This run uses the ASAP7 PDK with modified .lib files. The gates' delay, capacitance and power values were changed, so the results differ from those of the original ASAP7. The other PDK files (.lef, .gds, wire RC) are unchanged.

File: config.mk
export PLATFORM = asap7
export DESIGN_NAME = cpu_control_unit
export DESIGN_NICKNAME = d
export VERILOG_FILES = /design/src/rtl/cpu_pkg.sv /design/src/rtl/cpu_decoder.sv /design/src/rtl/cpu_control_unit.sv
export SDC_FILE = /design/constraint.sdc
export NUM_CORES = 1
export LEC_CHECK = 0
export BC_NLDM_LIB_FILES = /design/modified/asap7sc7p5t_AO_RVT_FF_nldm_211120.lib /design/modified/asap7sc7p5t_INVBUF_RVT_FF_nldm_220122.lib /design/modified/asap7sc7p5t_OA_RVT_FF_nldm_211120.lib /design/modified/asap7sc7p5t_SIMPLE_RVT_FF_nldm_211120.lib /design/modified/asap7sc7p5t_SEQ_RVT_FF_nldm_220123.lib
export BUFFER_PORTS_ARGS = -buffer_cell BUFx2_ASAP7_75t_R
export CORE_MARGIN = 1.2
export CORE_UTILIZATION = 35
export CORNER = BC
export CTS_BUF_LIST = BUFx8_ASAP7_75t_R
export DETAILED_ROUTE_END_ITERATION = 16
export PLACE_DENSITY = 0.67
export SYNTH_ARGS = -nofsm -noshare
export SYNTH_HDL_FRONTEND = slang
export SYNTH_SLANG_ARGS = --single-unit
export TNS_END_PERCENT = 5
File: constraint.sdc
# times in ps, capacitances in fF
create_clock -name clk -period 870 [get_ports clk]
set_clock_uncertainty 20 [all_clocks]
set_input_delay 87 -clock clk [delete_from_list [all_inputs] [get_ports clk]]
set_output_delay 87 -clock clk [all_outputs]
set_load 0.5 [all_outputs]
File: src/rtl/cpu_pkg.sv
// cpu_pkg: opcodes, FSM state type, IR field slices and the
// decoded-instruction bundle shared by the CPU control unit files.
package cpu_pkg;

    localparam logic [3:0] OP_NOP   = 4'h0;
    localparam logic [3:0] OP_LOAD  = 4'h1;
    localparam logic [3:0] OP_STORE = 4'h2;
    localparam logic [3:0] OP_ADD   = 4'h3;
    localparam logic [3:0] OP_SUB   = 4'h4;
    localparam logic [3:0] OP_AND   = 4'h5;
    localparam logic [3:0] OP_OR    = 4'h6;
    localparam logic [3:0] OP_JMP   = 4'h7;
    localparam logic [3:0] OP_LDI   = 4'h8;
    localparam logic [3:0] OP_JZ    = 4'h9;
    localparam logic [3:0] OP_INC   = 4'hA;
    localparam logic [3:0] OP_DEC   = 4'hB;
    localparam logic [3:0] OP_HALT  = 4'hF;

    localparam int IR_OP_MSB  = 7;
    localparam int IR_OP_LSB  = 4;
    localparam int IR_FLD_MSB = 3;
    localparam int IR_FLD_LSB = 0;

    typedef enum logic [2:0] {
        S_FETCH,
        S_DECODE,
        S_MEM_RD,
        S_EXECUTE,
        S_HALT
    } cu_state_t;

    typedef struct packed {
        logic is_alu;
        logic needs_mem;
        logic writes_acc;
        logic is_jump;
        logic is_illegal;
    } dec_t;

    function automatic logic [3:0] ir_op(input logic [7:0] ir);
        return ir[IR_OP_MSB:IR_OP_LSB];
    endfunction

    function automatic logic [3:0] ir_fld(input logic [7:0] ir);
        return ir[IR_FLD_MSB:IR_FLD_LSB];
    endfunction

endpackage

File: src/rtl/cpu_decoder.sv
// cpu_decoder: combinational IR -> control class bits.
// is_alu means the ALU is driven in EXECUTE (ALU ops, JZ, INC, DEC).
module cpu_decoder
    import cpu_pkg::*;
(
    input  logic [7:0] ir,
    output dec_t       dec
);

    logic [3:0] op;

    assign op = ir_op(ir);

    // classify the opcode; reserved encodings fall to default
    always_comb begin
        dec = '0;
        unique case (1'b1)
            (op == OP_NOP),
            (op == OP_HALT): begin
            end
            (op == OP_STORE): begin
            end
            (op == OP_LOAD): begin
                dec.needs_mem  = 1'b1;
                dec.writes_acc = 1'b1;
            end
            (op == OP_ADD),
            (op == OP_SUB),
            (op == OP_AND),
            (op == OP_OR): begin
                dec.is_alu     = 1'b1;
                dec.needs_mem  = 1'b1;
                dec.writes_acc = 1'b1;
            end
            (op == OP_INC),
            (op == OP_DEC): begin
                dec.is_alu     = 1'b1;
                dec.writes_acc = 1'b1;
            end
            (op == OP_LDI): begin
                dec.writes_acc = 1'b1;
            end
            (op == OP_JMP): begin
                dec.is_jump = 1'b1;
            end
            (op == OP_JZ): begin
                dec.is_alu  = 1'b1;
                dec.is_jump = 1'b1;
            end
            default: begin
                dec.is_illegal = 1'b1;
            end
        endcase
    end

endmodule

File: src/rtl/cpu_control_unit.sv
// cpu_control_unit: multi-cycle sequencer owning PC, ACC and Z.
// CU_ILLEGAL_TRAP_EN: reserved opcodes halt and set illegal_op.
module cpu_control_unit
    import cpu_pkg::*;
#(
    parameter int ADDR_W = 4,
    parameter int DATA_W = 8
) (
    input  logic              clk,
    input  logic              rst,
    output logic              imem_req,
    output logic [ADDR_W-1:0] imem_addr,
    input  logic              imem_valid,
    input  logic [7:0]        imem_rdata,
    output logic [ADDR_W-1:0] dmem_addr,
    output logic              dmem_we,
    output logic [DATA_W-1:0] dmem_wdata,
    input  logic [DATA_W-1:0] dmem_rdata,
    output logic [3:0]        alu_opcode,
    output logic [DATA_W-1:0] alu_a,
    output logic [DATA_W-1:0] alu_b,
    input  logic [DATA_W-1:0] alu_result,
    input  logic              alu_zero,
    output logic [ADDR_W-1:0] pc,
    output logic [DATA_W-1:0] acc,
    output logic              zero_flag,
`ifdef CU_ILLEGAL_TRAP_EN
    output logic              illegal_op,
`endif
    output logic              halted
);

`ifdef CU_ILLEGAL_TRAP_EN
    localparam bit TRAP_EN = 1'b1;
`else
    localparam bit TRAP_EN = 1'b0;
`endif

    cu_state_t         state_q;
    cu_state_t         state_d;
    logic [7:0]        ir_q;
    logic [ADDR_W-1:0] pc_q;
    logic [DATA_W-1:0] acc_q;
    logic [DATA_W-1:0] opnd_q;
    logic              z_q;
    dec_t              dec;
    logic [3:0]        op;
    logic [3:0]        fld;
    logic [DATA_W-1:0] ld_val;
    logic              trap;

    assign op     = ir_op(ir_q);
    assign fld    = ir_fld(ir_q);
    assign ld_val = (op == OP_LDI) ? DATA_W'(fld) : opnd_q;
    assign trap   = TRAP_EN && dec.is_illegal;

    cpu_decoder u_dec (
        .ir  (ir_q),
        .dec (dec)
    );

    assign imem_addr  = pc_q;
    assign dmem_addr  = ADDR_W'(fld);
    assign dmem_wdata = acc_q;
    assign alu_a      = acc_q;
    assign alu_b      = opnd_q;
    assign pc         = pc_q;
    assign acc        = acc_q;
    assign zero_flag  = z_q;
    assign halted     = (state_q == S_HALT) && !rst;

    // state register
    always_ff @(posedge clk) begin
        if (rst) state_q <= S_FETCH;
        else     state_q <= state_d;
    end

    // next state and bus strobes; strobes forced low while in reset
    always_comb begin
        state_d    = state_q;
        imem_req   = 1'b0;
        dmem_we    = 1'b0;
        alu_opcode = 4'h0;
        unique case (state_q)
            S_FETCH: begin
                imem_req = 1'b1;
                if (imem_valid) state_d = S_DECODE;
            end
            S_DECODE: begin
                if (op == OP_HALT || trap) state_d = S_HALT;
                else if (dec.needs_mem)    state_d = S_MEM_RD;
                else                       state_d = S_EXECUTE;
            end
            S_MEM_RD: begin
                state_d = S_EXECUTE;
            end
            S_EXECUTE: begin
                if (dec.is_alu) alu_opcode = op;
                dmem_we = (op == OP_STORE);
                state_d = S_FETCH;
            end
            S_HALT: begin
            end
            default: begin
                state_d = S_FETCH;
            end
        endcase
        if (rst) begin
            imem_req   = 1'b0;
            dmem_we    = 1'b0;
            alu_opcode = 4'h0;
        end
    end

    // architectural state: IR, PC, operand latch, ACC, Z
    always_ff @(posedge clk) begin
        if (rst) begin
            ir_q   <= '0;
            pc_q   <= '0;
            opnd_q <= '0;
            acc_q  <= '0;
            z_q    <= 1'b0;
        end else begin
            unique case (state_q)
                S_FETCH: begin
                    if (imem_valid) begin
                        ir_q <= imem_rdata;
                        pc_q <= pc_q + ADDR_W'(1);
                    end
                end
                S_MEM_RD: begin
                    opnd_q <= dmem_rdata;
                end
                S_EXECUTE: begin
                    if (dec.writes_acc) begin
                        if (dec.is_alu) begin
                            acc_q <= alu_result;
                            z_q   <= alu_zero;
                        end else begin
                            acc_q <= ld_val;
                            z_q   <= (ld_val == '0);
                        end
                    end
                    if (dec.is_jump && (op == OP_JMP || alu_zero))
                        pc_q <= ADDR_W'(fld);
                end
                default: begin
                end
            endcase
        end
    end

`ifdef CU_ILLEGAL_TRAP_EN
    logic illegal_q;

    assign illegal_op = illegal_q;

    // sticky flag raised when a reserved opcode is decoded
    always_ff @(posedge clk) begin
        if (rst)
            illegal_q <= 1'b0;
        else if (state_q == S_DECODE && dec.is_illegal)
            illegal_q <= 1'b1;
    end
`endif

endmodule

File: asap7_excerpts/config.mk
# Excerpt of asap7/config.mk
# The design's config.mk overrides what is set with ?=.
export DONT_USE_CELLS          = *x1p*_ASAP7* *xp*_ASAP7*
export DONT_USE_CELLS          += SDF* ICG*
export PLACE_DENSITY ?= 0.60
export MIN_ROUTING_LAYER       ?= M2
export MIN_CLK_ROUTING_LAYER   ?= M4
export MAX_ROUTING_LAYER       ?= M7
File: asap7_excerpts/tech.lef
# Excerpt of asap7/lef/asap7_tech_1x_201209.lef
LAYER M1
  TYPE ROUTING ;
  DIRECTION VERTICAL ;
  PITCH 0.036 ;
  WIDTH 0.018 ;
END M1
LAYER M2
  TYPE ROUTING ;
  DIRECTION HORIZONTAL ;
  WIDTH 0.018 ;
  PITCH 0.045 0.036 ;
END M2
LAYER M3
  TYPE ROUTING ;
  DIRECTION VERTICAL ;
  PITCH 0.036 ;
  WIDTH 0.018 ;
END M3
LAYER M4
  TYPE ROUTING ;
  DIRECTION HORIZONTAL ;
  PITCH 0.048 ;
  WIDTH 0.024 ;
END M4
LAYER M5
  TYPE ROUTING ;
  DIRECTION VERTICAL ;
  PITCH 0.048 ;
  WIDTH 0.024 ;
END M5
LAYER M6
  TYPE ROUTING ;
  DIRECTION HORIZONTAL ;
  PITCH 0.064 ;
  WIDTH 0.032 ;
END M6
LAYER M7
  TYPE ROUTING ;
  DIRECTION VERTICAL ;
  PITCH 0.064 ;
  WIDTH 0.032 ;
  TYPE ROUTING ;
  DIRECTION VERTICAL ;
END M7
# Excerpt of asap7/lef/asap7sc7p5t_28_R_1x_220121a.lef
SITE asap7sc7p5t
  CLASS CORE ;
  SIZE 0.054 BY 0.270 ;
END asap7sc7p5t
File: asap7_excerpts/setRC.tcl
# Excerpt of asap7/setRC.tcl
# kohm/um and fF/um, for estimates until the routed wires are extracted.
set_layer_rc -layer M2 -resistance 4.62311E-02 -capacitance 1.84542E-01
set_layer_rc -layer M3 -resistance 3.63251E-02 -capacitance 1.53955E-01
set_layer_rc -layer M4 -resistance 2.03083E-02 -capacitance 1.89434E-01
set_layer_rc -layer M5 -resistance 1.93005E-02 -capacitance 1.71593E-01
set_layer_rc -layer M6 -resistance 1.18619E-02 -capacitance 1.76146E-01
set_layer_rc -layer M7 -resistance 1.25311E-02 -capacitance 1.47030E-01
set_wire_rc -signal -resistance 3.23151E-02 -capacitance 1.73323E-01
set_wire_rc -clock -resistance 5.13971E-02 -capacitance 1.44549E-01
File: asap7_excerpts/modified/cells.lib
/* modified .lib (not the original values) */
/* Excerpt of the modified library that the flow read. Cells: for some kinds of gate, the type with
   the most total area after synthesis of the first run. Some cells of the worst setup path after
   synthesis of the first run are included. Some of that path's arcs have their delay table, with
   only the index points near the path's slews and loads. Of an arc's conditions, only those that
   set its delay on the path are kept. The other tables are samples, cut to their first index
   points. Units and nominal conditions, the same in each file, are given once. Everything else is
   left out. */
/* /design/modified/asap7sc7p5t_AO_RVT_FF_nldm_211120.lib (modified) */
library (asap7sc7p5t_AO_RVT_FF_nldm_211120) {
  delay_model : table_lookup;
  capacitive_load_unit (1,ff);
  leakage_power_unit : "1pW";
  time_unit : "1ps";
  voltage_unit : "1V";
  input_threshold_pct_fall : 50;
  input_threshold_pct_rise : 50;
  nom_voltage : 0.77;
  output_threshold_pct_fall : 50;
  output_threshold_pct_rise : 50;
  slew_lower_threshold_pct_fall : 10;
  slew_lower_threshold_pct_rise : 10;
  slew_upper_threshold_pct_fall : 90;
  slew_upper_threshold_pct_rise : 90;
  lu_table_template (delay_template_7x7_x1) {
    variable_1 : input_net_transition;
    variable_2 : total_output_net_capacitance;
  }
  cell (AO21x1_ASAP7_75t_R) {
    area : 0.08748;
    leakage_power () {
      value : 168.951;
    }
    pin (Y) {
      direction : output;
      function : "(A1 * A2) + (B)";
      max_capacitance : 46.08;
      timing () {
        related_pin : "B";
        timing_sense : positive_unate;
        timing_type : combinational;
        when : "(!A1 * A2)";
        cell_fall (delay_template_7x7_x1) {
          index_1 ("5, 10, 20");
          index_2 ("0.72, 1.44, 2.88");
          values ( \
            "22.0293, 25.2383, 30.8131", \
            "23.668, 26.8795, 32.4379", \
            "26.7383, 29.9817, 35.5736" \
          );
        }
      }
    }
    pin (A1) {
      direction : input;
      capacitance : 0.427806;
      rise_capacitance : 0.427806;
      fall_capacitance : 0.422002;
    }
    pin (A2) {
      direction : input;
      capacitance : 0.437579;
      rise_capacitance : 0.437579;
      fall_capacitance : 0.437461;
    }
    pin (B) {
      direction : input;
      capacitance : 0.437779;
      rise_capacitance : 0.432504;
      fall_capacitance : 0.437779;
    }
  }
}
/* /design/modified/asap7sc7p5t_INVBUF_RVT_FF_nldm_220122.lib (modified) */
library (asap7sc7p5t_INVBUF_RVT_FF_nldm_211120) {
  lu_table_template (delay_template_7x7_x1) {
    variable_1 : input_net_transition;
    variable_2 : total_output_net_capacitance;
  }
  cell (BUFx2_ASAP7_75t_R) {
    area : 0.0729;
    leakage_power () {
      value : 194.832;
    }
    pin (Y) {
      direction : output;
      function : "A";
      max_capacitance : 92.16;
    }
    pin (A) {
      direction : input;
      capacitance : 0.41547;
      rise_capacitance : 0.41547;
      fall_capacitance : 0.415228;
    }
  }
  cell (BUFx6f_ASAP7_75t_R) {
    area : 0.1458;
    pin (Y) {
      direction : output;
      function : "A";
      max_capacitance : 184.32;
      timing () {
        related_pin : "A";
        timing_sense : positive_unate;
        timing_type : combinational;
        cell_fall (delay_template_7x7_x1) {
          index_1 ("10, 20, 40");
          index_2 ("2.88, 5.76, 11.52, 23.04");
          values ( \
            "23.7899, 26.6717, 31.5861, 40.2228", \
            "29.2643, 32.1908, 37.0151, 45.647", \
            "37.1214, 40.2102, 45.2583, 54.0764" \
          );
        }
      }
    }
    pin (A) {
      direction : input;
      capacitance : 0.959875;
      rise_capacitance : 0.959875;
      fall_capacitance : 0.957326;
    }
  }
  cell (INVx1_ASAP7_75t_R) {
    area : 0.04374;
    leakage_power () {
      value : 33.9208;
    }
    pin (Y) {
      direction : output;
      function : "!A";
      max_capacitance : 46.08;
    }
    pin (A) {
      direction : input;
      capacitance : 0.464927;
      rise_capacitance : 0.464901;
      fall_capacitance : 0.464927;
    }
  }
  cell (INVx5_ASAP7_75t_R) {
    area : 0.10206;
    pin (Y) {
      direction : output;
      function : "!A";
      max_capacitance : 184.32;
      timing () {
        related_pin : "A";
        timing_sense : negative_unate;
        timing_type : combinational;
        cell_fall (delay_template_7x7_x1) {
          index_1 ("5, 10, 20");
          index_2 ("2.88, 5.76");
          values ( \
            "6.2726, 8.3406", \
            "7.72744, 10.3627", \
            "9.632, 13.1687" \
          );
        }
      }
    }
    pin (A) {
      direction : input;
      capacitance : 2.19533;
      rise_capacitance : 2.19533;
      fall_capacitance : 2.19105;
    }
  }
}
/* /design/modified/asap7sc7p5t_OA_RVT_FF_nldm_211120.lib (modified) */
library (asap7sc7p5t_OA_RVT_FF_nldm_211120) {
  lu_table_template (delay_template_7x7_x1) {
    variable_1 : input_net_transition;
    variable_2 : total_output_net_capacitance;
  }
  power_lut_template (power_template_7x7_x1) {
    variable_1 : input_transition_time;
    variable_2 : total_output_net_capacitance;
  }
  cell (OA211x2_ASAP7_75t_R) {
    area : 0.11664;
    leakage_power () {
      value : 216.444;
    }
    pin (Y) {
      direction : output;
      function : "(A1 * B * C) + (A2 * B * C)";
      max_capacitance : 92.16;
      timing () {
        related_pin : "A2";
        timing_sense : positive_unate;
        timing_type : combinational;
        cell_fall (delay_template_7x7_x1) {
          index_1 ("5, 10, 20");
          index_2 ("1.44, 2.88");
          values ( \
            "34.9512, 39.3428", \
            "36.9853, 41.3595", \
            "41.7882, 46.1629" \
          );
        }
      }
      internal_power () {
        related_pin : "C";
        when : "(!A1 * A2 * B)";
        rise_power (power_template_7x7_x1) {
          index_1 ("5, 10, 20");
          index_2 ("1.44, 2.88");
          values ( \
            "0.324107, 0.33258", \
            "0.321102, 0.329288", \
            "0.317371, 0.324287" \
          );
        }
      }
    }
    pin (A1) {
      direction : input;
      capacitance : 0.481638;
      rise_capacitance : 0.477609;
      fall_capacitance : 0.481638;
    }
    pin (A2) {
      direction : input;
      capacitance : 0.507673;
      rise_capacitance : 0.50736;
      fall_capacitance : 0.507673;
    }
    pin (B) {
      direction : input;
      capacitance : 0.388945;
      rise_capacitance : 0.388945;
      fall_capacitance : 0.382959;
    }
    pin (C) {
      direction : input;
      capacitance : 0.398062;
      rise_capacitance : 0.398062;
      fall_capacitance : 0.390836;
    }
  }
}
/* /design/modified/asap7sc7p5t_SIMPLE_RVT_FF_nldm_211120.lib (modified) */
library (asap7sc7p5t_SIMPLE_RVT_FF_nldm_250407) {
  lu_table_template (delay_template_7x7) {
    variable_1 : input_net_transition;
    variable_2 : total_output_net_capacitance;
  }
  power_lut_template (power_template_7x7) {
    variable_1 : input_transition_time;
    variable_2 : total_output_net_capacitance;
  }
  cell (AND3x1_ASAP7_75t_R) {
    area : 0.08748;
    cell_leakage_power : 74.1546;
    leakage_power () {
      value : 74.1546;
    }
    pin (Y) {
      direction : output;
      function : "(A * B * C)";
      max_capacitance : 46.08;
      timing () {
        related_pin : "A";
        timing_sense : positive_unate;
        timing_type : combinational;
        cell_rise (delay_template_7x7) {
          index_1 ("5, 10, 20");
          index_2 ("0.72, 1.44");
          values ( \
            "15.0723, 17.522", \
            "16.2739, 18.7099", \
            "18.6558, 21.1046" \
          );
        }
      }
    }
    pin (A) {
      direction : input;
      capacitance : 0.509591;
      rise_capacitance : 0.508889;
      fall_capacitance : 0.509591;
    }
    pin (B) {
      direction : input;
      capacitance : 0.477709;
      rise_capacitance : 0.477709;
      fall_capacitance : 0.468995;
    }
    pin (C) {
      direction : input;
      capacitance : 0.503425;
      rise_capacitance : 0.503425;
      fall_capacitance : 0.494113;
    }
  }
  cell (NAND2x1_ASAP7_75t_R) {
    area : 0.08748;
    cell_leakage_power : 145.315;
    leakage_power () {
      value : 145.315;
    }
    pin (Y) {
      direction : output;
      function : "(!A) + (!B)";
      max_capacitance : 46.08;
      timing () {
        related_pin : "A";
        timing_sense : negative_unate;
        timing_type : combinational;
        cell_rise (delay_template_7x7) {
          index_1 ("5, 10");
          index_2 ("0.72, 1.44");
          values ( \
            "7.21209, 9.0742", \
            "8.7364, 10.6096" \
          );
        }
      }
      internal_power () {
        related_pin : "B";
        rise_power (power_template_7x7) {
          index_1 ("5, 10, 20");
          index_2 ("0.72, 1.44, 2.88");
          values ( \
            "0.235683, 0.257677, 0.277802", \
            "0.214957, 0.234039, 0.256235", \
            "0.207629, 0.219045, 0.23436" \
          );
        }
      }
    }
    pin (A) {
      direction : input;
      capacitance : 0.776866;
      rise_capacitance : 0.776866;
      fall_capacitance : 0.752623;
    }
    pin (B) {
      direction : input;
      capacitance : 0.777996;
      rise_capacitance : 0.776837;
      fall_capacitance : 0.777996;
    }
  }
  cell (NOR2x1_ASAP7_75t_R) {
    area : 0.08748;
    cell_leakage_power : 48.6253;
    leakage_power () {
      value : 48.6253;
    }
    pin (Y) {
      direction : output;
      function : "(!A * !B)";
      max_capacitance : 46.08;
      timing () {
        related_pin : "A";
        timing_sense : negative_unate;
        timing_type : combinational;
        cell_rise (delay_template_7x7) {
          index_1 ("5, 10");
          index_2 ("0.72, 1.44");
          values ( \
            "8.03138, 10.2675", \
            "9.47399, 11.7814" \
          );
        }
      }
    }
    pin (A) {
      direction : input;
      capacitance : 0.795291;
      rise_capacitance : 0.768508;
      fall_capacitance : 0.795291;
    }
    pin (B) {
      direction : input;
      capacitance : 0.806059;
      rise_capacitance : 0.806059;
      fall_capacitance : 0.804628;
    }
  }
  cell (OR3x1_ASAP7_75t_R) {
    area : 0.08748;
    cell_leakage_power : 125.228;
    leakage_power () {
      value : 125.228;
    }
    pin (Y) {
      direction : output;
      function : "(A) + (B) + (C)";
      max_capacitance : 46.08;
    }
    pin (A) {
      direction : input;
      capacitance : 0.581789;
      rise_capacitance : 0.581789;
      fall_capacitance : 0.580696;
    }
    pin (B) {
      direction : input;
      capacitance : 0.545736;
      rise_capacitance : 0.535299;
      fall_capacitance : 0.545736;
    }
    pin (C) {
      direction : input;
      capacitance : 0.575179;
      rise_capacitance : 0.563515;
      fall_capacitance : 0.575179;
    }
  }
  cell (OR3x2_ASAP7_75t_R) {
    area : 0.10206;
    pin (Y) {
      direction : output;
      function : "(A) + (B) + (C)";
      max_capacitance : 92.16;
      timing () {
        related_pin : "C";
        timing_sense : positive_unate;
        timing_type : combinational;
        cell_fall (delay_template_7x7) {
          index_1 ("5, 10");
          index_2 ("1.44, 2.88");
          values ( \
            "39.818, 44.5838", \
            "41.2776, 46.0348" \
          );
        }
      }
    }
    pin (A) {
      direction : input;
      capacitance : 0.582568;
      rise_capacitance : 0.582568;
      fall_capacitance : 0.581647;
    }
    pin (B) {
      direction : input;
      capacitance : 0.545689;
      rise_capacitance : 0.53515;
      fall_capacitance : 0.545689;
    }
    pin (C) {
      direction : input;
      capacitance : 0.572633;
      rise_capacitance : 0.561028;
      fall_capacitance : 0.572633;
    }
  }
  cell (OR4x2_ASAP7_75t_R) {
    area : 0.11664;
    pin (Y) {
      direction : output;
      function : "(A) + (B) + (C) + (D)";
      max_capacitance : 92.16;
      timing () {
        related_pin : "A";
        timing_sense : positive_unate;
        timing_type : combinational;
        cell_fall (delay_template_7x7) {
          index_1 ("20, 40, 80");
          index_2 ("2.88, 5.76, 11.52");
          values ( \
            "56.7605, 65.3146, 79.3063", \
            "65.9426, 74.4339, 88.4371", \
            "80.4244, 89.0554, 103.319" \
          );
        }
      }
    }
    pin (A) {
      direction : input;
      capacitance : 0.584688;
      rise_capacitance : 0.584688;
      fall_capacitance : 0.583666;
    }
    pin (B) {
      direction : input;
      capacitance : 0.546433;
      rise_capacitance : 0.536023;
      fall_capacitance : 0.546433;
    }
    pin (C) {
      direction : input;
      capacitance : 0.544398;
      rise_capacitance : 0.533543;
      fall_capacitance : 0.544398;
    }
    pin (D) {
      direction : input;
      capacitance : 0.560446;
      rise_capacitance : 0.548252;
      fall_capacitance : 0.560446;
    }
  }
}
/* /design/modified/asap7sc7p5t_SEQ_RVT_FF_nldm_220123.lib (modified) */
library (asap7sc7p5t_SEQ_RVT_FF_nldm_220123) {
  lu_table_template (delay_template_7x7) {
    variable_1 : input_net_transition;
    variable_2 : total_output_net_capacitance;
  }
  power_lut_template (passive_power_template_7x1) {
    variable_1 : input_transition_time;
  }
  cell (DFFHQNx1_ASAP7_75t_R) {
    area : 0.2916;
    leakage_power () {
      value : 274.27;
    }
    pin (QN) {
      direction : output;
      function : "IQN";
      max_capacitance : 46.08;
      timing () {
        related_pin : "CLK";
        timing_sense : non_unate;
        timing_type : rising_edge;
        cell_rise (delay_template_7x7) {
          index_1 ("5, 10");
          index_2 ("0.72, 1.44");
          values ( \
            "43.2063, 47.4703", \
            "45.2196, 49.4327" \
          );
        }
      }
    }
    pin (CLK) {
      direction : input;
      capacitance : 0.438488;
      rise_capacitance : 0.434657;
      fall_capacitance : 0.438488;
      internal_power () {
        when : "(!D * !QN)";
        fall_power (passive_power_template_7x1) {
          index_1 ("5, 10, 20");
          values ( \
            "1.08031, 1.07159, 1.06383" \
          );
        }
      }
    }
    pin (D) {
      direction : input;
      capacitance : 0.521934;
      rise_capacitance : 0.521934;
      fall_capacitance : 0.520175;
    }
    ff (IQN,IQNN) {
      clocked_on : "CLK";
      next_state : "!D";
    }
  }
}
(results with the modified .lib)
# The excerpt's cells in the synthesized netlist of the first run

Instances and area:

| library cell     | count | area of all instances (sq um) |
|---|---|---|
| DFFHQNx1         | 32    | 9.331 |
| OA211x2          | 32    | 3.732 |
| NAND2x1          | 32    | 2.799 |
| BUFx2            | 37    | 2.697 |
| INVx1            | 34    | 1.487 |
| AND3x1           | 14    | 1.225 |
| AO21x1           | 12    | 1.050 |
| NOR2x1           | 8     | 0.700 |
| OR3x1            | 6     | 0.525 |
| BUFx6f           | 2     | 0.292 |
| OR3x2            | 2     | 0.204 |
| OR4x2            | 1     | 0.117 |
| INVx5            | 1     | 0.102 |
| other types (14) | 36    | 3.907 |
| total            | 249   | 28.169 |

# Worst setup path after synthesis of the first run, arc by arc

OpenSTA, ideal clock, no wires.

Path kind: register to register
Launch clock arrival: 0.0 ps

Arcs:

| library cell | pins      | edges        | input transition (ps) | load capacitance (fF) | cell delay (ps) | output arrival (ps) |
|---|---|---|---|---|---|---|
| DFFHQNx1     | CLK to QN | rise to rise | 0.0                   | 0.96                  | 42.6            | 42.6 |
| BUFx6f       | A to Y    | rise to rise | 18.2                  | 5.58                  | 29.2            | 71.9 |
| INVx5        | A to Y    | rise to fall | 16.4                  | 2.27                  | 8.3             | 80.1 |
| OR3x2        | C to Y    | fall to fall | 9.4                   | 2.76                  | 45.5            | 125.6 |
| OR4x2        | A to Y    | fall to fall | 22.2                  | 4.46                  | 62.5            | 188.1 |
| BUFx6f       | A to Y    | fall to fall | 32.6                  | 7.44                  | 38.7            | 226.8 |
| AO21x1       | B to Y    | fall to fall | 18.8                  | 0.51                  | 25.4            | 252.2 |
| OA211x2      | A2 to Y   | fall to fall | 9.4                   | 0.52                  | 34.0            | 286.2 |

Data arrival time: 286.2 ps
Data required time: 834.9 ps
Path slack: 548.7 ps

(results with the modified .lib)
==> impl_results.md, run 1 <==
* Global route total overflow at 0
* Cell Pwr Density at 5430 nW/µm²
* Run status: completed
* Worst min-delay path category: in2reg
* Setup crit end kind: primary output
* Final ANT Viol Nets at 0
* Inserted Clock Buffers at 5
* Max-cap check violation count at 0
* CTS sink cnt at 32
* Row count at 32
* Startpoint Class: register
* Core area at 77.0 µm²
* Most common cell after layout, fill and taps aside: BUFx2
* Ys Warns at 1
* Vias at 2210
* CP most frequent cell: OA21x2
* Fin crit share at 45.6%
* Commonest non-fill, non-tap cells in the layout: 79 x BUFx2, 35 x INVx1, 32 x NAND2x1, 32 x OA211x2, 32 x DFFHQNx1
* Minimum clock period at 397 ps
* Post-route cell area at 33.4 µm²
* Largest net degree at the start of global routing at 34
* CTS tree: done
* Layout Nets at 319
* Post-CTS sizing at 0
* Register area share after synthesis at 33.1%
* Worst-margin pin slew at 176 ps
* Post-DP Area at 32.4 µm²
* Post-CTS Hold Buffers at 0
* Ports at 80
* Highest ir drop seen on vdd at 0.00117 V
* Root Driver: BUFx8
* Antenna cells at 0
* CTS max path bufs at 2
* Chip height at 11.4 µm
* Via density at 6.23
* Port-buffer cells at 79
* Largest stage delay on the critical path at 70 ps
* Total Power at 0.000181 W
* Largest area contributor in the netlist: DFFHQNx1
* PnR worst setup slack at 473 ps
* Starting density of the core at 36.6%
* Syn Area/Cell at 0.113 µm²
* Synth Cell Area at 28.2 µm²
* DRC Markers at 0
* Area Overhead vs Synth at 18.4%
* Worst-skew pair later-pin latency at 63 ps
* Detailed Route WL at 622 µm
* Die X at 11.4 µm
* Setup CP Type: reg2out
* RD Place Congestion at 0.559
* Cells after synthesis at 249
* CTS H-Tree Depth at 2
* Data required, critical path at 763 ps
* Proportion of layout cells with a drive suffix above 1 at 45.4%
* DP Wirelength at 495 µm
* Clock slew at reported path FFs at 17 ps
* Post-CTS Setup Bufs at 0
* Worst Path Max Fanout at 11
* RSZ-0062 raised after global routing: false
* Wire per inst at 1.75 µm
* Final hold violations at 0
* Post-Syn Nets at 277
* Setup TNS at 0 ps
* Synth area leaders: DFFHQNx1 33%, OA211x2 13%, NAND2x1 9.9%
* Total die area at 129 µm²
* Number of max-slew violations in the final report at 0
* Initial DRC Count at 50
* Yosys cell types at 27
* Vias in the first global route at 2054
* Slew Limit Headroom at 45.0%
* Static leakage at 39.1 nW
* Share of the synthesized area in the top cell type at 33.1%
* Yosys reg bits at 32
* Final setup vio count at 0
* Post-place setup slack at 490 ps
* Worst path slowest cell: DFFHQNx1
* First-pass GRT wire length at 965 µm
* GRT Total Usage at 5.84%
* Util after Layout at 43.3%
* Max frequency at 2520 MHz
* Critical path arrival at 290 ps
* Cell Chain, Critical Path: OA21x2, OA21x2, NOR2x1, AND3x1, BUFx2
* Initial DRT Pass Iterations at 3
-- final timing paths --
kind / cells past startpoint / endpoint / startpoint / slack, ps
setup / recovery: 5 / alu_opcode[1] / ir_q[5] / 473
hold / removal: 2 / alu_b[0] / dmem_rdata[0] / 39
setup reg to reg: 5 / acc[5] / state_q[2] / 548
hold reg to reg: 1 / state_q[2] / state_q[1] / 40
-- worst max-delay path, delay by kind of cell (launching register included) --
| family | cells | cell delay (ps) |
|---|---|---|
| AO/OA/AOI/OAI | 2 | 84 |
| buffers and inverters | 1 | 23 |
| AND/OR/NAND/NOR | 2 | 48 |
| flip-flops | 1 | 70 |
-- per-layer routing --
| metal | track usage (%) | vias to the layer above | wire (µm) | share of wire (%) |
|---|---|---|---|---|
| M1 | - | 899 | - | - |
| M2 | 13.0 | 1100 | 237 | 38 |
| M3 | 9.97 | 163 | 257 | 41 |
| M4 | 2.79 | 48 | 78 | 13 |
| M5 | 3.06 | 0 | 49 | 7.9 |
| M6 | 0 | 0 | 0 | 0 |
| M7 | 0 | - | 0 | 0 |
-- report_power, final --
part	internal, W	leakage, nW	switching, W
registers	0.0000912	9.51	0.00000498
logic	0.0000253	27.8	0.0000152
clock network	0.0000280	1.77	0.0000164
-- state kept, by name, summed over array words and instances (netlist names) --
name,cells
zero_flag,1
ir_q,8
alu_b,8
acc,8
imem_addr,4
state_q,3
-- kinds of logic (layout without fill, tap and decap cells) --
| family | count (synthesis) | in the layout | synth area share, % |
|---|---|---|---|
| flops | 32 | 32 | 33.1 |
| compound gates | 62 | 62 | 24.5 |
| buf+inv | 79 | 121 | 17.8 |
| simple gates | 76 | 76 | 24.5 |
-- cell usage after synthesis (all sizes together) --
library cell,n
AO221,1
AO21,12
AO22,3
NOR2,9
AND3,14
NAND2,32
DFFHQN,32
BUF,44
OAI21,4
INV,35
AO32,4
OR3,8
OA21,5
OA211,32
OR4,2
AND5,1
AOI22,1
AND2,3
OR2,1
AND4,6
-- per-stage QoR --
stage	cells	hold slack, ps
6_report	355	39.3
5_1_grt	355	37.6
4_1_cts	355	38.9
3_5_place_dp	348	39.6
3_3_place_gp	348	39.5
2_1_floorplan	249	47.1
-- cell type report --
cell class | instances | area [µm²]
sequential | 32 | 9.33
tap | 64 | 1.87
multi-input combinational | 138 | 13.8
clock buffer | 5 | 0.875
inverter | 35 | 1.59
fill | 444 | 43.6
clock inverter | 2 | 0.117
timing repair buffer | 79 | 5.76
(Power assumes the default switching activity.)
==> inputs of run 2 (changes only) <==
PLACE_DENSITY = 0.7   (was 0.67)
clock period = 340 ps   (was 870 ps; I/O delays follow)
(results with the modified .lib)
==> impl_results.md, run 2 (synthesis results as in run 1) <==
* Run status: completed (unchanged)
* Static leakage at 42.6 nW (was 39.1 nW)
* RSZ-0062 raised after global routing: false (unchanged)
* Max-cap check violation count at 0 (unchanged)
* Initial DRC Count at 63 (was 50)
* Routed wl M4 at 64 µm (was 78 µm)
* Chip height at 11.4 µm (unchanged)
* Detailed Route WL at 624 µm (was 622 µm)
* Antenna cells at 0 (unchanged)
* Vias at 2265 (was 2210)
* Area occupied by multi-input gates at 13.9 µm² (was 13.8 µm²)
* CTS max path bufs at 2 (unchanged)
* Row count at 32 (unchanged)
* Final setup vio count at 0 (unchanged)
* RD Place Congestion at 0.561 (was 0.559)
* Number of max-slew violations in the final report at 0 (unchanged)
* Cell Pwr Density at 13300 nW/µm² (was 5430 nW/µm²)
* Setup CP Type: reg2out (unchanged)
* Minimum clock period at 329 ps
* Crit path max-delay family: buffers and inverters (was compound AO/OA/AOI/OAI gates)
* Vias in the first global route at 2178 (was 2054)
* Critical path arrival at 275 ps (was 290 ps)
* Final ANT Viol Nets at 0 (unchanged)
* Port-buffer cells at 79 (unchanged)
* Worst path slowest cell: DFFHQNx1 (unchanged)
* Fin crit share at 96.6%
* CTS sink cnt at 32 (unchanged)
* Worst-skew pair later-pin latency at 63 ps (about the same)
* First-pass GRT wire length at 979 µm (was 965 µm)
* Clock slew at reported path FFs at 18 ps (was 17 ps)
* Layout Cells excl Fill at 379 (was 355)
* DP Wirelength at 505 µm (was 495 µm)
* Filler Cells Inserted at 417 (was 444)
* Area Overhead vs Synth at 25.5% (was 18.4%)
* Post-placement cell count at 355 (was 348)
* Total Power at 0.000472 W (was 0.000181 W)
* Die X at 11.4 µm (unchanged)
* Register Area at 9.35 µm² (was 9.33 µm²)
* Via density at 5.98 (was 6.23)
* Data required, critical path at 286 ps (was 763 ps)
* Inserted Clock Buffers at 5 (unchanged)
* CTS H-Tree Depth at 2 (unchanged)
* Largest stage delay on the critical path at 50 ps (was 70 ps)
* Slew Limit Headroom at 69.8% (was 45.0%)
* Setup TNS at 0 ps (unchanged)
* Highest ir drop seen on vdd at 0.00251 V (was 0.00117 V)
* Post-DP Area at 33.0 µm² (was 32.4 µm²)
* Startpoint Class: register (unchanged)
* M3 WL at 270 µm (was 257 µm)
* Final hold violations at 0 (unchanged)
* Max frequency at 3040 MHz
* DRC Markers at 0 (unchanged)
* Post-CTS Setup Bufs at 0 (unchanged)
* Global route total overflow at 0 (unchanged)
* Root Driver: BUFx8 (unchanged)
* Starting density of the core at 36.6% (unchanged)
* Core area at 77.0 µm² (unchanged)
* M2 Wirelength at 246 µm (was 237 µm)
* Util after Layout at 45.9% (was 43.3%)
* Worst-margin pin slew at 96.5 ps (was 176 ps)
* Post-route cell area at 35.3 µm² (was 33.4 µm²)
* Bufs and invs on worst path at 3 (was 1)
* Worst min-delay path category: in2reg (unchanged)
* Total die area at 129 µm² (unchanged)
* Most common cell after layout, fill and taps aside: BUFx2 (unchanged)
* Setup crit end kind: primary output (unchanged)
* Worst Path Max Fanout at 6 (was 11)
* Proportion of layout cells with a drive suffix above 1 at 50.2% (was 45.4%)
* Cell Chain, Critical Path: BUFx3, INVx1, AND3x1, AND2x2, AND4x1, BUFx2 (was OA21x2, OA21x2, NOR2x1, AND3x1, BUFx2)
* CTS tree: done (unchanged)
* Commonest non-fill, non-tap cells in the layout: 96 x BUFx2, 35 x INVx1, 32 x NAND2x1, 32 x OA211x2, 31 x DFFHQNx1 (was 79 x BUFx2, 35 x INVx1, 32 x NAND2x1, 32 x OA211x2, 32 x DFFHQNx1)
* Wire per inst at 1.65 µm (was 1.75 µm)
* Initial DRT Pass Iterations at 3 (unchanged)
* Largest net degree at the start of global routing at 19 (was 34)
* GRT Total Usage at 5.90% (was 5.84%)
* Layout Nets at 343 (was 319)
* Ports at 80 (unchanged)
## run 2: cell count changes in the layout (fill, tap and decap cells not counted), sizes merged
| cell | change |
|---|---|
| BUF | +24 |
## run 2: cell type report
cell class / count / area share (%)
Clock inverter: 2 / 0.330
Multi-Input combinational cell: 138 / 39.3
Sequential cell: 32 / 26.4
Timing Repair Buffer: 103 / 21.7
Clock buffer: 5 / 2.48
Inverter: 35 / 4.50
Tap cell: 64 / 5.28
## run 2: where the power goes
| part | internal [W] | switching (W) |
|---|---|---|
| combinational | 0.0000706 | 0.0000428 |
| clock | 0.0000717 | 0.0000423 |
| sequential | 0.000234 | 0.0000107 |
| total | 0.000376 | 0.0000958 |
## run 2: repair_timing
item,4_1_cts,5_1_grt
hold buffers,17,0
endpoints found under the hold margin,19,0
endpoints found under the setup margin,2,2
gates resized for setup,1,1
## run 2: tightest hold or removal path: stages
cell and delay, ps:
BUFx2 20, OA211x2 35, AND2x2 14
## run 2: per-stage QoR
| stage | hold slack (ps) | setup WS (ps) |
|---|---|---|
| floorplan | 34.0 | 18.7 |
| global placement | 46.7 | 28.0 |
| detailed placement | 48.3 | 22.7 |
| CTS | 3.82 | 3.93 |
| global route | 3.37 | 2.73 |
| finish | 3.31 | 11.4 |
## run 2: final timing paths
kind	to	startpoint	depth (start not counted)	slack, ps
worst min-delay path	state_q[1]	imem_valid	3	3
worst max register to register	acc[4]	ir_q[4]	5	33
worst max-delay path	alu_opcode[3]	state_q[0]	6	11
worst min register to register	imem_addr[3]	imem_addr[3]	2	49
## run 2: per-layer routing
layer	up-vias	GRT usage, %	share of wire [%]
M1	947	-	-
M2	1144	12.9	39
M3	128	10.6	43
M4	46	2.67	10
M5	0	2.79	7.1
M6	0	0	0
M7	-	0	0
==> inputs of run 3 (changes only) <==
--- a/constraint.sdc
+++ b/constraint.sdc
@@ -4,3 +4,3 @@
 set_input_delay 34 -clock clk [delete_from_list [all_inputs] [get_ports clk]]
 set_output_delay 34 -clock clk [all_outputs]
-set_load 0.5 [all_outputs]
+set_load 5 [all_outputs]
(results with the modified .lib)
==> impl_results.md, run 3 (synthesis results as in run 1) <==
* Int Pwr at 0.000382 W (was 0.000376 W)
* Cell Chain, Critical Path: OA21x2, OA21x2, NOR2x2, AND3x1, BUFx2 (was BUFx3, INVx1, AND3x1, AND2x2, AND4x1, BUFx2)
* Core area at 77.0 µm² (unchanged)
* Highest ir drop seen on vdd at 0.00354 V (was 0.00251 V)
* Worst path slowest cell: DFFHQNx2 (was DFFHQNx1)
* Hold Path Depth at 3 (unchanged)
* Startpoint Class: register (unchanged)
* Routed wl M4 at 64 µm (unchanged)
* Worst min-delay path category: in2reg (unchanged)
* GRT Total Usage at 5.81% (was 5.90%)
* Data required, critical path at 286 ps (about the same)
* RD Place Congestion at 0.554 (was 0.561)
* Initial DRC Count at 91 (was 63)
* Area Overhead vs Synth at 26.9% (was 25.5%)
* Hold WS at 5.78 ps (was 3.31 ps)
* Critical path arrival at 279 ps (was 275 ps)
* Max-cap check violation count at 0 (unchanged)
* Reg2Reg Launch Point: state_q[0] (was ir_q[4])
* R2r worst-path depth at 4 (was 5)
* Die X at 11.4 µm (unchanged)
* R2r setup slk at 31 ps (was 33 ps)
* Worst-skew pair later-pin latency at 64 ps (was 63 ps)
* DP Wirelength at 496 µm (was 505 µm)
* Setup CP Type: reg2out (unchanged)
* Setup TNS at 0 ps (unchanged)
* Clock slew at reported path FFs at 19 ps (was 18 ps)
* Wire per inst at 1.66 µm (was 1.65 µm)
* CTS H-Tree Depth at 2 (unchanged)
* CTS tree: done (unchanged)
* Final ANT Viol Nets at 0 (unchanged)
* Via density at 6.16 (was 5.98)
* Root Driver: BUFx8 (unchanged)
* Max frequency at 3000 MHz (was 3040 MHz)
* Starting density of the core at 36.6% (unchanged)
* Fin crit share at 98.0% (was 96.6%)
* DRC Markers at 0 (unchanged)
* M3 WL at 274 µm (was 270 µm)
* CP most frequent cell: OA21x2
* First-pass GRT wire length at 964 µm (was 979 µm)
* Row count at 32 (unchanged)
* Layout Nets at 345 (was 343)
* Chip height at 11.4 µm (unchanged)
* Setup crit end kind: primary output (unchanged)
* Seq pwr share at 48.6% (was 51.8%)
* M3 Use GR at 10.5% (was 10.6%)
* Vias at 2353 (was 2265)
* Total die area at 129 µm² (unchanged)
* Hold Path End: state_q[1] (unchanged)
* Largest stage delay on the critical path at 63 ps (was 50 ps)
* Cell Pwr Density at 14100 nW/µm² (was 13300 nW/µm²)
* CTS max path bufs at 2 (unchanged)
* Gate power share at 26.6% (was 24.0%)
* Static leakage at 43.5 nW (was 42.6 nW)
* Global route total overflow at 0 (unchanged)
* Inserted Clock Buffers at 5 (unchanged)
* Total Power at 0.000504 W (was 0.000472 W)
* Proportion of layout cells with a drive suffix above 1 at 51.6% (was 50.2%)
* M2 usage at 13.1% (was 12.9%)
* Final setup vio count at 0 (unchanged)
* Reg-to-Reg End: acc[3] (was acc[4])
* Port-buffer cells at 79 (unchanged)
* M4 usage at 2.41% (was 2.67%)
* Minimum clock period at 333 ps (was 329 ps)
* Util after Layout at 46.4% (was 45.9%)
* Clock power share at 24.8% (was 24.2%)
* Final hold violations at 0 (unchanged)
* Antenna cells at 0 (unchanged)
* Worst Path Max Fanout at 11 (was 6)
* Initial DRT Pass Iterations at 2 (was 3)
* M2 Wirelength at 254 µm (was 246 µm)
* GR peak layer: M2 (unchanged)
* Slew Limit Headroom at 61.0% (was 69.8%)
* Largest net degree at the start of global routing at 24 (was 19)
* Most common cell after layout, fill and taps aside: BUFx2 (unchanged)
* CTS sink cnt at 32 (unchanged)
* Run status: completed (unchanged)
* Detailed Route WL at 635 µm (was 624 µm)
* Sw power at 0.000121 W (was 0.0000958 W)
* Vias in the first global route at 2102 (was 2178)
* Worst-margin pin slew at 125 ps (was 96.5 ps)
* Sw Share at 24.1% (was 20.3%)
* Number of max-slew violations in the final report at 0 (unchanged)
* Ports at 80 (unchanged)
* Commonest non-fill, non-tap cells in the layout: 95 x BUFx2, 33 x INVx1, 32 x NAND2x1, 32 x OA211x2, 30 x DFFHQNx1 (was 96 x BUFx2, 35 x INVx1, 32 x NAND2x1, 32 x OA211x2, 31 x DFFHQNx1)
* RSZ-0062 raised after global routing: false (unchanged)
* Min-delay src: imem_valid (unchanged)
[run 3: power groups by stage]
stage	Sequential [W]	Clock (W)	Combinational, W
2_1_floorplan	0.000247	0	0.000112
6_report	0.000245	0.000125	0.000134
3_3_place_gp	0.000253	0	0.000125
3_5_place_dp	0.000253	0	0.000125
5_1_grt	0.000246	0.000129	0.000139
4_1_cts	0.000245	0.000126	0.000133
[run 3: worst max path at each step]
stage / from / end / cells after the start
floorplan: state_q[2] / acc[6] / 7
global placement: ir_q[4] / acc[5] / 5
detailed placement: ir_q[4] / acc[5] / 5
CTS: ir_q[7] / alu_opcode[0] / 5
global route: ir_q[4] / alu_opcode[1] / 5
finish: ir_q[4] / alu_opcode[1] / 5
[run 3: critical path: cells and delay by family (launching register included)]
kind	cells	cell delay, ps
compound gates	2	75
flops	1	63
simple gates	2	40
buf+inv	1	35
[run 3: per-layer routing]
layer	share of wire, %	vias to the layer above
M7	0	-
M6	0	0
M5	6.5	0
M4	10	46
M3	43	165
M2	40	1190
M1	-	952
[run 3: layout make-up]
class	count	area (µm²)
Fill cell	427	41.2
Clock inverter	3	0.262
Sequential cell	32	9.36
Multi-Input combinational cell	138	13.9
Inverter	35	1.60
Tap cell	64	1.87
Timing Repair Buffer	105	7.89
Clock buffer	5	0.875
[run 3: metrics by stage]
step / std cells / setup slack, ps / instance area (µm²)
2_1_floorplan: 249 / 18.7 / 28.2
3_3_place_gp: 353 / 29.1 / 32.9
3_5_place_dp: 353 / 25.4 / 32.9
4_1_cts: 381 / 5.40 / 35.6
5_1_grt: 382 / 0.376 / 35.7
6_report: 382 / 6.68 / 35.7
[run 3: timing repair]
action	CTS	global route
hold buffers	17	0
endpoints found under the setup margin	2	3
endpoints found under the hold margin	19	0
gates resized for setup	2	4
setup buffers	3	1
